File: src/rtl/ab_pair_serializer_pkg.sv
// Shared types and helpers for the a/b pair serializer.
package ab_pair_serializer_pkg;

   typedef enum logic [1:0] {
      IDLE  = 2'd0,
      SHIFT = 2'd1,
      GAP   = 2'd2
   } state_t;

   localparam int GAP_W = 4;

   function automatic int calc_pairs(input int width);
      return width / 2;
   endfunction

endpackage

File: src/rtl/ab_pair_shifter.sv
// Load/shift register that advances one 2-bit pair per shift, in MSB- or LSB-first order.
module ab_pair_shifter #(
   parameter int WIDTH     = 8,
   parameter bit MSB_FIRST = 1'b1
) (
   input  logic             clk,
   input  logic             load,
   input  logic             shift,
   input  logic [WIDTH-1:0] data,
   output logic [1:0]       pair,
   output logic [1:0]       load_pair
);

   logic [WIDTH-1:0] sr_p0;

   // a is always the higher bit index of the pair, whichever end leads
   function automatic logic [1:0] head(input logic [WIDTH-1:0] w);
      if (MSB_FIRST) return w[WIDTH-1 -: 2];
      else           return w[1:0];
   endfunction

   function automatic logic [WIDTH-1:0] advance(input logic [WIDTH-1:0] w);
      if (MSB_FIRST) return w << 2;
      else           return w >> 2;
   endfunction

   // The loaded word's first pair leaves via load_pair, so store it already advanced
   always_ff @(posedge clk) begin
      if (load)       sr_p0 <= advance(data);
      else if (shift) sr_p0 <= advance(sr_p0);
   end

   assign pair      = head(sr_p0);
   assign load_pair = head(data);

endmodule

File: src/rtl/ab_pair_serializer.sv
// Serializes a WIDTH-bit word into registered a/b pairs behind a valid/ready handshake.
// Optional even-parity trailer pair: define AB_PAIR_SERIALIZER_PARITY_EN.
module ab_pair_serializer
   import ab_pair_serializer_pkg::*;
#(
   parameter int WIDTH      = 8,
   parameter int GAP_CYCLES = 0,
   parameter bit MSB_FIRST  = 1'b1
) (
   input  logic             i_clk,
   input  logic             i_rst_n,
   input  logic             i_valid,
   output logic             o_ready,
   input  logic [WIDTH-1:0] i_data,
   output logic             o_a,
   output logic             o_b,
   output logic             o_strobe,
   output logic             o_first,
   output logic             o_last,
   output logic             o_busy
);

   localparam int PAIRS = calc_pairs(WIDTH);
`ifdef AB_PAIR_SERIALIZER_PARITY_EN
   localparam int TOTAL = PAIRS + 1;
`else
   localparam int TOTAL = PAIRS;
`endif
   localparam int CNT_W = (TOTAL > 1) ? $clog2(TOTAL) : 1;
   localparam logic [CNT_W-1:0] LAST_IDX = CNT_W'(TOTAL - 1);
   localparam logic [GAP_W-1:0] GAP_END  = GAP_W'((GAP_CYCLES > 0) ? GAP_CYCLES - 1 : 0);

   if ((WIDTH % 2) != 0 || WIDTH < 2 || GAP_CYCLES < 0 || GAP_CYCLES > 15) begin : g_param_check
      $fatal(1, "ab_pair_serializer: WIDTH must be even and >= 2, GAP_CYCLES must be 0..15");
   end

   state_t           state_q, state_d;
   logic [CNT_W-1:0] cnt_q, cnt_d;
   logic [GAP_W-1:0] gap_q, gap_d;
   logic             load, shift;
   logic [1:0]       pair, load_pair;
   logic             a_d, b_d, strobe_d, first_d, last_d;

   ab_pair_shifter #(
      .WIDTH     (WIDTH),
      .MSB_FIRST (MSB_FIRST)
   ) u_shifter (
      .clk       (i_clk),
      .load      (load),
      .shift     (shift),
      .data      (i_data),
      .pair      (pair),
      .load_pair (load_pair)
   );

`ifdef AB_PAIR_SERIALIZER_PARITY_EN
   localparam logic [CNT_W-1:0] DATA_LAST = CNT_W'(PAIRS - 1);
   logic parity_q;

   always_ff @(posedge i_clk) begin
      if (load) parity_q <= ^i_data;
   end
`endif

   assign o_ready = (state_q == IDLE);
   assign o_busy  = (state_q != IDLE);

   // Next-state logic; output values are computed one cycle ahead and registered
   always_comb begin
      state_d  = state_q;
      cnt_d    = cnt_q;
      gap_d    = gap_q;
      load     = 1'b0;
      shift    = 1'b0;
      strobe_d = 1'b0;
      a_d      = 1'b0;
      b_d      = 1'b0;
      first_d  = 1'b0;
      last_d   = 1'b0;
      unique case (state_q)
         IDLE: begin
            if (i_valid) begin
               load       = 1'b1;
               state_d    = SHIFT;
               cnt_d      = '0;
               strobe_d   = 1'b1;
               {a_d, b_d} = load_pair;
               first_d    = 1'b1;
               last_d     = (LAST_IDX == '0);
            end
         end
         SHIFT: begin
            if (cnt_q == LAST_IDX) begin
               gap_d   = '0;
               state_d = (GAP_CYCLES > 0) ? GAP : IDLE;
            end else begin
               cnt_d    = cnt_q + 1'b1;
               strobe_d = 1'b1;
               last_d   = (cnt_d == LAST_IDX);
`ifdef AB_PAIR_SERIALIZER_PARITY_EN
               if (cnt_q == DATA_LAST) begin
                  {a_d, b_d} = {parity_q, ~parity_q};
               end else begin
                  {a_d, b_d} = pair;
                  shift      = 1'b1;
               end
`else
               {a_d, b_d} = pair;
               shift      = 1'b1;
`endif
            end
         end
         GAP: begin
            if (gap_q == GAP_END) state_d = IDLE;
            else                  gap_d   = gap_q + 1'b1;
         end
         default: state_d = IDLE;
      endcase
   end

   always_ff @(posedge i_clk or negedge i_rst_n) begin
      if (!i_rst_n) begin
         state_q  <= IDLE;
         cnt_q    <= '0;
         gap_q    <= '0;
         o_a      <= 1'b0;
         o_b      <= 1'b0;
         o_strobe <= 1'b0;
         o_first  <= 1'b0;
         o_last   <= 1'b0;
      end else begin
         state_q  <= state_d;
         cnt_q    <= cnt_d;
         gap_q    <= gap_d;
         o_a      <= a_d;
         o_b      <= b_d;
         o_strobe <= strobe_d;
         o_first  <= first_d;
         o_last   <= last_d;
      end
   end

endmodule

File: config.mk
export PLATFORM = ihp-sg13g2
export DESIGN_NAME = ab_pair_serializer
export DESIGN_NICKNAME = d
export VERILOG_FILES = /design/src/rtl/ab_pair_serializer_pkg.sv /design/src/rtl/ab_pair_shifter.sv /design/src/rtl/ab_pair_serializer.sv
export SDC_FILE = /design/constraint.sdc
export NUM_CORES = 1
export LEC_CHECK = 0
export BUFFER_PORTS_ARGS = -buffer_cell sg13g2_buf_2
export CAP_MARGIN = 20
export CELL_PAD_IN_SITES_DETAIL_PLACEMENT = 1
export CELL_PAD_IN_SITES_GLOBAL_PLACEMENT = 2
export CORE_AREA = 20 20 83 86
export CTS_CLUSTER_SIZE = 6
export DETAILED_ROUTE_END_ITERATION = 7
export DIE_AREA = 0 0 103 106
export PLACE_DENSITY_LB_ADDON = 0.1
export SYNTH_ARGS = -nofsm -noshare
export SYNTH_HDL_FRONTEND = slang
export SYNTH_SLANG_ARGS = --single-unit
File: constraint.sdc
create_clock -name i_clk -period 2.09 [get_ports i_clk]
set_clock_uncertainty 0.2 [all_clocks]
set_input_delay 0.418 -clock i_clk [delete_from_list [all_inputs] [get_ports i_clk]]
set_output_delay 0.418 -clock i_clk [all_outputs]
set_load 0.02 [all_outputs]
==> results.yml, run 1 <==
cells_and_area:
  diodes: 0
  drive_gt1_share_pct: 30.6
  synthToLayoutAreaGrowth_pct: 16.2
  n_fill_cell: 277
  postLayoutCoreUtil_pct: 34.9
  fin_nets: 98
routing:
  drtIter0Drc: 20
  ant_nets: 0
  num_vias: 454
  drc: 0
  drt_wl_total_mm: 2.04
  via_per_inst: 5.34
  firstDrtPassIters: 3
  wire_per_inst_um: 24.0
placed_design:
  place_congestion: 0.474
  hpwl_mm: 1.62
  port_buffers: 17
clock_tree:
  cts_resized: 0
  clkLatencyLatePin_ps: 180
  cts_buffers: 3
  clock_sinks: 14
  path_clk_slew_ps: 80
  htree_levels: 1
  cts_buffer_depth: 2
  cts_hold_buffers: 0
  postCtsSetupBuffers: 0
  cts_tree: "done"
  root_buffer: "buf_2"
sta:
  post-route-min-period_ps: 1350
  grt_setup_unrepaired: "no"
  slew_violations: 0
  hold_viol_final: 0
  min_period_over_period_pct: 64.7
  setup_viol: 0
  drv_fanout: 0
  relSlewSlack_pct: 94.0
  worst_pin_slew_ps: 150
  fin_setup_tns_ps: 0
  max_freq_mhz: 739
die:
  n_tap_cell: 0
  core_area_um2: 3770
  start_util_pct: 30.0
  io_pins: 18
  floorplan.die.width_um: 103
  die-area_um2: 10900
  die_y_um: 106
  rows: 16
pwr:
  p_switching_w: 0.000247
  p_sw_share_pct: 26.7
  p_leak_nw: 151
  pwr-share-comb_pct: 29.7
  pwr-share-seq_pct: 61.3
  peakVddDrop_mv: 2.16
  powerDensity_nw_per_um2: 700
  p_int_w: 0.000676
  p_clk_share_pct: 9.0
yosys:
  ys_types: 20
  synth_cells: 60
  yosysTopAreaCell: "dfrbpq_1"
  synthTopCellsByArea: "dfrbpq_1 60%, and2_1 5.6%, nand2_1 4.5%"
  synth-seq-cells: 14
  synth_area_um2: 1130
  synth.top_cell.area_share_pct: 60.5
  synth.yosys.seq_area_share_pct: 60.5
  syn_area_per_cell_um2: 18.9
  yosysWarnings: 1
hold_path:
  hp-class: "reg2reg"
worst_setup_path:
  cp-start-kind: "flop"
  cp.arrival_ps: 730
  cp.required_ps: 1470
  worstSetupEndpointType: "output pin"
  path_class: "reg2out"
  critPathMaxFanout: 7
global_routing:
  grt.overflow.total: 0
  grt_usage_pct: 2.91
  antenna_found_initial: 0
  grt_max_degree: 9
  grt_pass1_wl_mm: 3.25
  grt_pass1_vias: 515
job:
  maxCapViolations: 0
outcome:
  status: "completed"
-- worst paths after layout --
kind	startpoint	to	slack [ps]	cells past startpoint
worst min-delay path	u_shifter.sr_p0[7]$_DFFE_PP_	u_shifter.sr_p0[7]$_DFFE_PP_	110	2
min in group asynchronous	i_rst_n	cnt_q[1]$_DFFE_PN0P_	290	1
worst max-delay path	state_q[0]$_DFFE_PN0P_	o_busy	740	2
worst max register to register	state_q[0]$_DFFE_PN0P_	o_b$_DFF_PN0_	920	4
worst min register to register	u_shifter.sr_p0[7]$_DFFE_PP_	u_shifter.sr_p0[7]$_DFFE_PP_	110	2
max in group asynchronous	i_rst_n	o_b$_DFF_PN0_	1380	1
-- Yosys cell counts --
library cell,n
inv_1,3
nand2_2,2
a22oi_1,3
nand3_1,2
nand4_1,1
o21ai_1,5
or2_2,2
buf_8,2
and2_1,7
nand2b_1,1
nand2_1,7
a21oi_1,3
nand2b_2,1
a21o_1,2
nor2_1,1
buf_2,1
tiehi,1
dfrbpq_1,14
nor3_1,1
inv_4,1
-- power groups by stage --
stage | clock (W) | combinational [W] | sequential [W]
6_report | 0.0000834 | 0.000274 | 0.000565
5_1_grt | 0.0000970 | 0.000316 | 0.000574
4_1_cts | 0.0000882 | 0.000286 | 0.000568
3_5_place_dp | 0 | 0.000285 | 0.000577
3_3_place_gp | 0 | 0.000287 | 0.000577
2_1_floorplan | 0 | 0.000191 | 0.000594
-- state kept, by name, indices dropped and copies added, names as in the netlist --
name,flops
o_a,1
cnt_q,2
o_b,1
state_q,1
o_strobe,1
o_last,1
o_first,1
u_shifter.sr_p0,6
-- layer usage --
| metal | track usage [%] | vias to the layer above | routed length [µm] |
|---|---|---|---|
| Metal1 | - | 254 | - |
| Metal2 | 7.26 | 200 | 1110 |
| Metal3 | 4.74 | 0 | 930 |
| Metal4 | 0 | 0 | 0 |
| Metal5 | 0 | - | 0 |
-- critical path, cell delays in order, from the launching register on --
cell and delay, ps:
dfrbpq_1 250, buf_1 170, buf_2 140
-- cell type report --
class,instances,area (µm²),share of cell area (%)
multi-input combinational,38,357,27.1
tie,6,43.5,3.31
inverter,4,27.2,2.07
clock buffer,3,27.2,2.07
timing repair buffer,20,176,13.4
sequential,14,686,52.1
-- placed cells by master, fill, tap and decap left out --
cell type | Yosys | routed
a21o_1 | 2 | 2
nor3_1 | 1 | 1
and2_1 | 7 | 7
nand4_1 | 1 | 1
buf_2 | 1 | 20
nand2_2 | 2 | 2
tiehi | 1 | 6
nand2b_1 | 1 | 1
nor2_1 | 1 | 1
a22oi_1 | 3 | 3
nand2_1 | 7 | 7
inv_1 | 3 | 3
nand3_1 | 2 | 2
buf_1 | 0 | 3
or2_2 | 2 | 2
inv_4 | 1 | 1
nand2b_2 | 1 | 1
a21oi_1 | 3 | 3
o21ai_1 | 5 | 5
dfrbpq_1 | 14 | 14
-- cells by family after synthesis --
kind of cell,count (synthesis),share of synthesized area [%]
AND/OR/NAND/NOR,25,20.0
flip-flops,14,60.5
AO/OA/AOI/OAI,13,11.5
buffers and inverters,7,7.36
other,1,0.640
-- metrics by stage --
stage,cells,instance area (µm²),setup slack [ps],power (W),hold slack (ps)
2_1_floorplan,65,1170,1050,0.000785,70.9
6_report,85,1320,738,0.000922,109
5_1_grt,85,1320,647,0.000986,133
4_1_cts,85,1320,707,0.000942,114
3_3_place_gp,82,1290,782,0.000864,89.9
3_5_place_dp,82,1290,762,0.000862,89.3
Note: power is estimated with default switching activity, not from simulation.
==> run 2, diff against run 1 <==
==> constraint.sdc (replaced) <==
create_clock -name i_clk -period 1.4 [get_ports i_clk]
set_clock_uncertainty 0.2 [all_clocks]
set_input_delay 0.28 -clock i_clk [delete_from_list [all_inputs] [get_ports i_clk]]
set_output_delay 0.28 -clock i_clk [all_outputs]
set_load 0.02 [all_outputs]
==> run 2 against run 1 <==
  * Combinational power up 47%
  * Critical path depth up 1
  * Critical path type unchanged
  * Highest routed layer is now Metal4
  * Non-clock buffer count up 1
==> results.yml, run 2 (same netlist as run 1, synthesis figures left out) <==
outcome:
  status: "completed"
clock_tree:
  root_buffer: "buf_2"
  cts_resized: 0
  path_clk_slew_ps: 80
  htree_levels: 1
  clkLatencyLatePin_ps: 170
  cts_tree: "done"
  cts_hold_buffers: 0
  postCtsSetupBuffers: 0
  cts_buffers: 3
  clock_sinks: 14
  cts_buffer_depth: 2
cells_and_area:
  top_regs: "u_shifter.sr_p0 (6), cnt_q (2)"
  layout_common_cells: "20 x buf_2, 14 x dfrbpq_1, 7 x and2_1, 7 x nand2_1, 6 x tiehi"
  layout_commonest_cell: "buf_2"
  fin_cells: 86
  synthToLayoutAreaGrowth_pct: 16.8
  postLayoutCoreUtil_pct: 35.1
  diodes: 0
  fin_nets: 99
  drive_gt1_share_pct: 30.2
  largest_register_ffs: 6
  largest_register: "u_shifter.sr_p0"
global_routing:
  antenna_found_initial: 0
  grt_usage_pct: 2.76
  grt_pass1_vias: 510
  grt.overflow.total: 0
  grt_pass1_wl_mm: 3.18
  grt_max_degree: 9
worst_setup_path:
  worstSetupEndpointType: "output pin"
  cp.required_ps: 920
  critPathSlowestCell: "dfrbpq_1"
  path_class: "reg2out"
  slowest_delay_ps: 260
  critPathMaxFanout: 7
  crit_chain: "buf_1 > inv_1 > buf_2"
  cp.arrival_ps: 750
  cp-start-kind: "flop"
die:
  floorplan.die.width_um: 103
  io_pins: 18
  rows: 16
  start_util_pct: 30.0
  die-area_um2: 10900
  n_tap_cell: 0
  die_y_um: 106
  core_area_um2: 3770
sta:
  max_freq_mhz: 811
  slew_violations: 0
  fin_setup_tns_ps: 0
  min_period_over_period_pct: 88.1
  setup_viol: 0
  hold_viol_final: 0
  worst_pin_slew_ps: 122
  post-route-min-period_ps: 1230
  grt_setup_unrepaired: "no"
  drv_fanout: 0
  relSlewSlack_pct: 95.1
routing:
  drtIter0Drc: 4
  drc: 0
  num_vias: 441
  via_per_inst: 5.13
  wire_per_inst_um: 22.9
  firstDrtPassIters: 4
  ant_nets: 0
  drt_wl_total_mm: 1.97
hold_path:
  hp-class: "in2reg"
pwr:
  powerDensity_nw_per_um2: 1040
  power_w: 0.00138
  peakVddDrop_mv: 3.35
  p_leak_nw: 150
placed_design:
  dp.cells: 83
  hpwl_mm: 1.57
  place_congestion: 0.473
  port_buffers: 17
job:
  maxCapViolations: 0
[run 2: cell count changes in the layout (fill, tap and decap cells not counted)]
cell and delta:
buf_1 +1
[run 2: worst paths after layout]
kind | start | endpoint | slack, ps | cells past startpoint
min reg2reg | u_shifter.sr_p0[3]$_SDFFCE_PN0P_ | u_shifter.sr_p0[3]$_SDFFCE_PN0P_ | 110 | 2
min | i_data[1] | u_shifter.sr_p0[3]$_SDFFCE_PN0P_ | 50 | 3
min in group asynchronous | i_rst_n | cnt_q[0]$_DFFE_PN0P_ | 150 | 1
max | state_q[0]$_DFFE_PN0P_ | o_ready | 170 | 3
max in group asynchronous | i_rst_n | o_b$_DFF_PN0_ | 820 | 1
max reg2reg | state_q[0]$_DFFE_PN0P_ | u_shifter.sr_p0[4]$_DFFE_PP_ | 320 | 5
[run 2: per-layer routing]
| layer | wire, µm | up-vias | part of all wire, % | global-route usage (%) |
|---|---|---|---|---|
| Metal1 | - | 253 | - | - |
| Metal2 | 1030 | 186 | 53 | 6.90 |
| Metal3 | 931 | 2 | 47 | 4.51 |
| Metal4 | 2 | 0 | 0.10 | 0 |
| Metal5 | 0 | - | 0 | 0 |
[run 2: report_power, final]
| group | internal (W) | switching [W] |
|---|---|---|
| clock network | 0.0000433 | 0.0000782 |
| logic | 0.000182 | 0.000222 |
| registers | 0.000786 | 0.0000637 |
[run 2: worst max-delay path, delay by kind of cell, from the launching register on]
| kind | cells | cell delay [ps] |
|---|---|---|
| buffers and inverters | 3 | 320 |
| flip-flops | 1 | 260 |
[run 2: final cells by class]
type,count,area (µm²)
multi-input combinational,38,357
fill,278,2450
tie,6,43.5
clock buffer,3,27.2
inverter,4,27.2
sequential,14,686
timing repair buffer,21,183
[run 2: stage by stage]
step	area [µm²]	worst slack, ps	hold slack [ps]
after global routing	1320	78.6	40.1
after floorplan	1170	385	70.9
after detailed placement	1300	294	90.7
final	1320	167	52.0
after CTS	1320	121	47.6
after global placement	1300	310	87.2
==> run 3, diff against run 2 <==
==> constraint.sdc (replaced) <==
create_clock -name i_clk -period 1.3 [get_ports i_clk]
set_clock_uncertainty 0.2 [all_clocks]
set_input_delay 0.26 -clock i_clk [delete_from_list [all_inputs] [get_ports i_clk]]
set_output_delay 0.26 -clock i_clk [all_outputs]
set_load 0.02 [all_outputs]
==> run 3 against run 2 <==
  * Clock power is 4% higher
  * Cell count stayed put
  * Wire length is 0.36% lower
  * Global-route usage hardly changed
  * Sequential cell count stayed put
  * Sequential share of layout area is 0.066 points higher
  * Sequential power is 7.7% higher
  * First-iteration DRC count grew to 4.0 times the previous value
  * Non-clock buffer count stayed put
  * Setup slack worse by 58 ps
==> results.yml, run 3 (same netlist as run 1, synthesis figures left out) <==
outcome:
  status: "completed"
placed_design:
  dpl_cell_area_um2: 1300
  dp_slack_ps: 211
  port_buffers: 17
  place_congestion: 0.475
  hpwl_mm: 1.59
sta:
  setup_viol: 0
  fin_setup_tns_ps: 0
  max_freq_mhz: 839
  post-route-min-period_ps: 1190
  worst_pin_slew_ps: 108
  grt_setup_unrepaired: "no"
  hold_viol_final: 0
  setup_slack_ps: 108
  slew_violations: 0
  min_period_over_period_pct: 91.7
  relSlewSlack_pct: 95.7
  drv_fanout: 0
clock_tree:
  htree_levels: 1
  clock_sinks: 14
  cts_buffer_depth: 2
  cts_resized: 0
  cts_hold_buffers: 0
  postCtsSetupBuffers: 0
  cts_buffers: 3
  path_clk_slew_ps: 70
  clkLatencyLatePin_ps: 170
  root_buffer: "buf_2"
  cts_tree: "done"
pwr:
  p_leak_nw: 150
  power_w: 0.00149
  p_clk_share_pct: 8.5
  p_switching_w: 0.000392
  peakVddDrop_mv: 3.87
  powerDensity_nw_per_um2: 1120
  pwr-share-seq_pct: 61.5
  pwr-share-comb_pct: 29.9
  p_int_w: 0.00109
  p_sw_share_pct: 26.4
die:
  io_pins: 18
  start_util_pct: 30.0
  floorplan.die.width_um: 103
  core_area_um2: 3770
  die_y_um: 106
  die-area_um2: 10900
  n_tap_cell: 0
  rows: 16
worst_setup_path:
  regToRegStartpoint: "cnt_q[0]$_DFFE_PN0P_"
  r2r_slack_ps: 230
  cp.arrival_ps: 730
  slowest_delay_ps: 230
  worstSetupEndpointType: "output pin"
  cp-start-kind: "flop"
  critPathMaxFanout: 6
  critPathSlowestCell: "dfrbpq_2"
  r2r_end: "u_shifter.sr_p0[2]$_SDFFCE_PN0P_"
  path_class: "reg2out"
  crit_chain: "buf_1 > inv_1 > buf_2"
  reg2reg_depth: 4
  cp.required_ps: 840
hold_path:
  whs_path_depth: 3
  hp-class: "in2reg"
  min_to: "u_shifter.sr_p0[3]$_SDFFCE_PN0P_"
  hp-start: "i_data[1]"
job:
  maxCapViolations: 0
cells_and_area:
  largest_register: "u_shifter.sr_p0"
  synthToLayoutAreaGrowth_pct: 17.0
  largest_register_ffs: 6
  design_area_um2: 1330
  layout_common_cells: "20 x buf_2, 13 x dfrbpq_1, 7 x and2_1, 7 x nand2_1, 6 x tiehi"
  drive_gt1_share_pct: 31.4
  layout_commonest_cell: "buf_2"
  fin_nets: 99
  top_regs: "u_shifter.sr_p0 (6), cnt_q (2)"
  diodes: 0
global_routing:
  grt_usage_pct: 2.81
  grt_pass1_vias: 510
  grt.overflow.total: 0
  grt_max_degree: 9
  grt_pass1_wl_mm: 3.26
  antenna_found_initial: 0
routing:
  drtIter0Drc: 16
  drt_wl_total_mm: 1.96
  via_per_inst: 5.23
  wire_per_inst_um: 22.8
  drc: 0
  num_vias: 450
  ant_nets: 0
  firstDrtPassIters: 2
run 3: changes by cell type in the layout (fill, tap and decap cells not counted):
cell | previous run | this run
dfrbpq_2 | 0 | 1
dfrbpq_1 | 14 | 13
run 3: layout make-up:
cell class | instances | area [µm²]
fillers | 280 | 2450
flip-flops and latches | 14 | 688
clock buffers | 3 | 27.2
repair buffers | 21 | 183
inverters | 4 | 27.2
tie cells | 6 | 43.5
multi-input cells | 38 | 357
run 3: worst max path at each step:
stage	from	to	slack, ps	cells after the start
3_3_place_gp	cnt_q[0]$_DFFE_PN0P_	u_shifter.sr_p0[7]$_DFFE_PP_	220	4
6_report	state_q[0]$_DFFE_PN0P_	o_ready	110	3
5_1_grt	state_q[0]$_DFFE_PN0P_	o_ready	40	3
4_1_cts	state_q[0]$_DFFE_PN0P_	o_ready	40	3
3_5_place_dp	i_valid	o_a$_DFF_PN0_	210	6
2_1_floorplan	state_q[0]$_DFFE_PN0P_	u_shifter.sr_p0[4]$_DFFE_PP_	280	6
run 3: critical path: cells and delay by family (launching register included):
family	cells	cell delay [ps]
buffers and inverters	3	330
DFF	1	230
run 3: per-layer routing:
| layer | global-route usage (%) | vias up | wire, µm |
|---|---|---|---|
| Metal2 | 7.26 | 197 | 1060 |
| Metal4 | 0 | 0 | 0 |
| Metal1 | - | 253 | - |
| Metal5 | 0 | - | 0 |
| Metal3 | 4.41 | 0 | 905 |
run 3: power by group through the flow:
stage / Combinational [W] / Sequential [W] / Clock [W]
floorplan: 0.000308 / 0.000955 / 0
CTS: 0.000457 / 0.000914 / 0.000137
finish: 0.000444 / 0.000914 / 0.000127
detailed placement: 0.000451 / 0.000928 / 0
global route: 0.000507 / 0.000929 / 0.000153
global placement: 0.000455 / 0.000929 / 0
run 3: metrics by stage:
stage	std cells	hold slack (ps)	utilization, %
3_5_place_dp	83	88.4	34.4
2_1_floorplan	65	70.9	-
6_report	86	45.8	35.1
4_1_cts	86	32.7	35.1
3_3_place_gp	83	90.5	34.4
5_1_grt	86	49.1	35.1
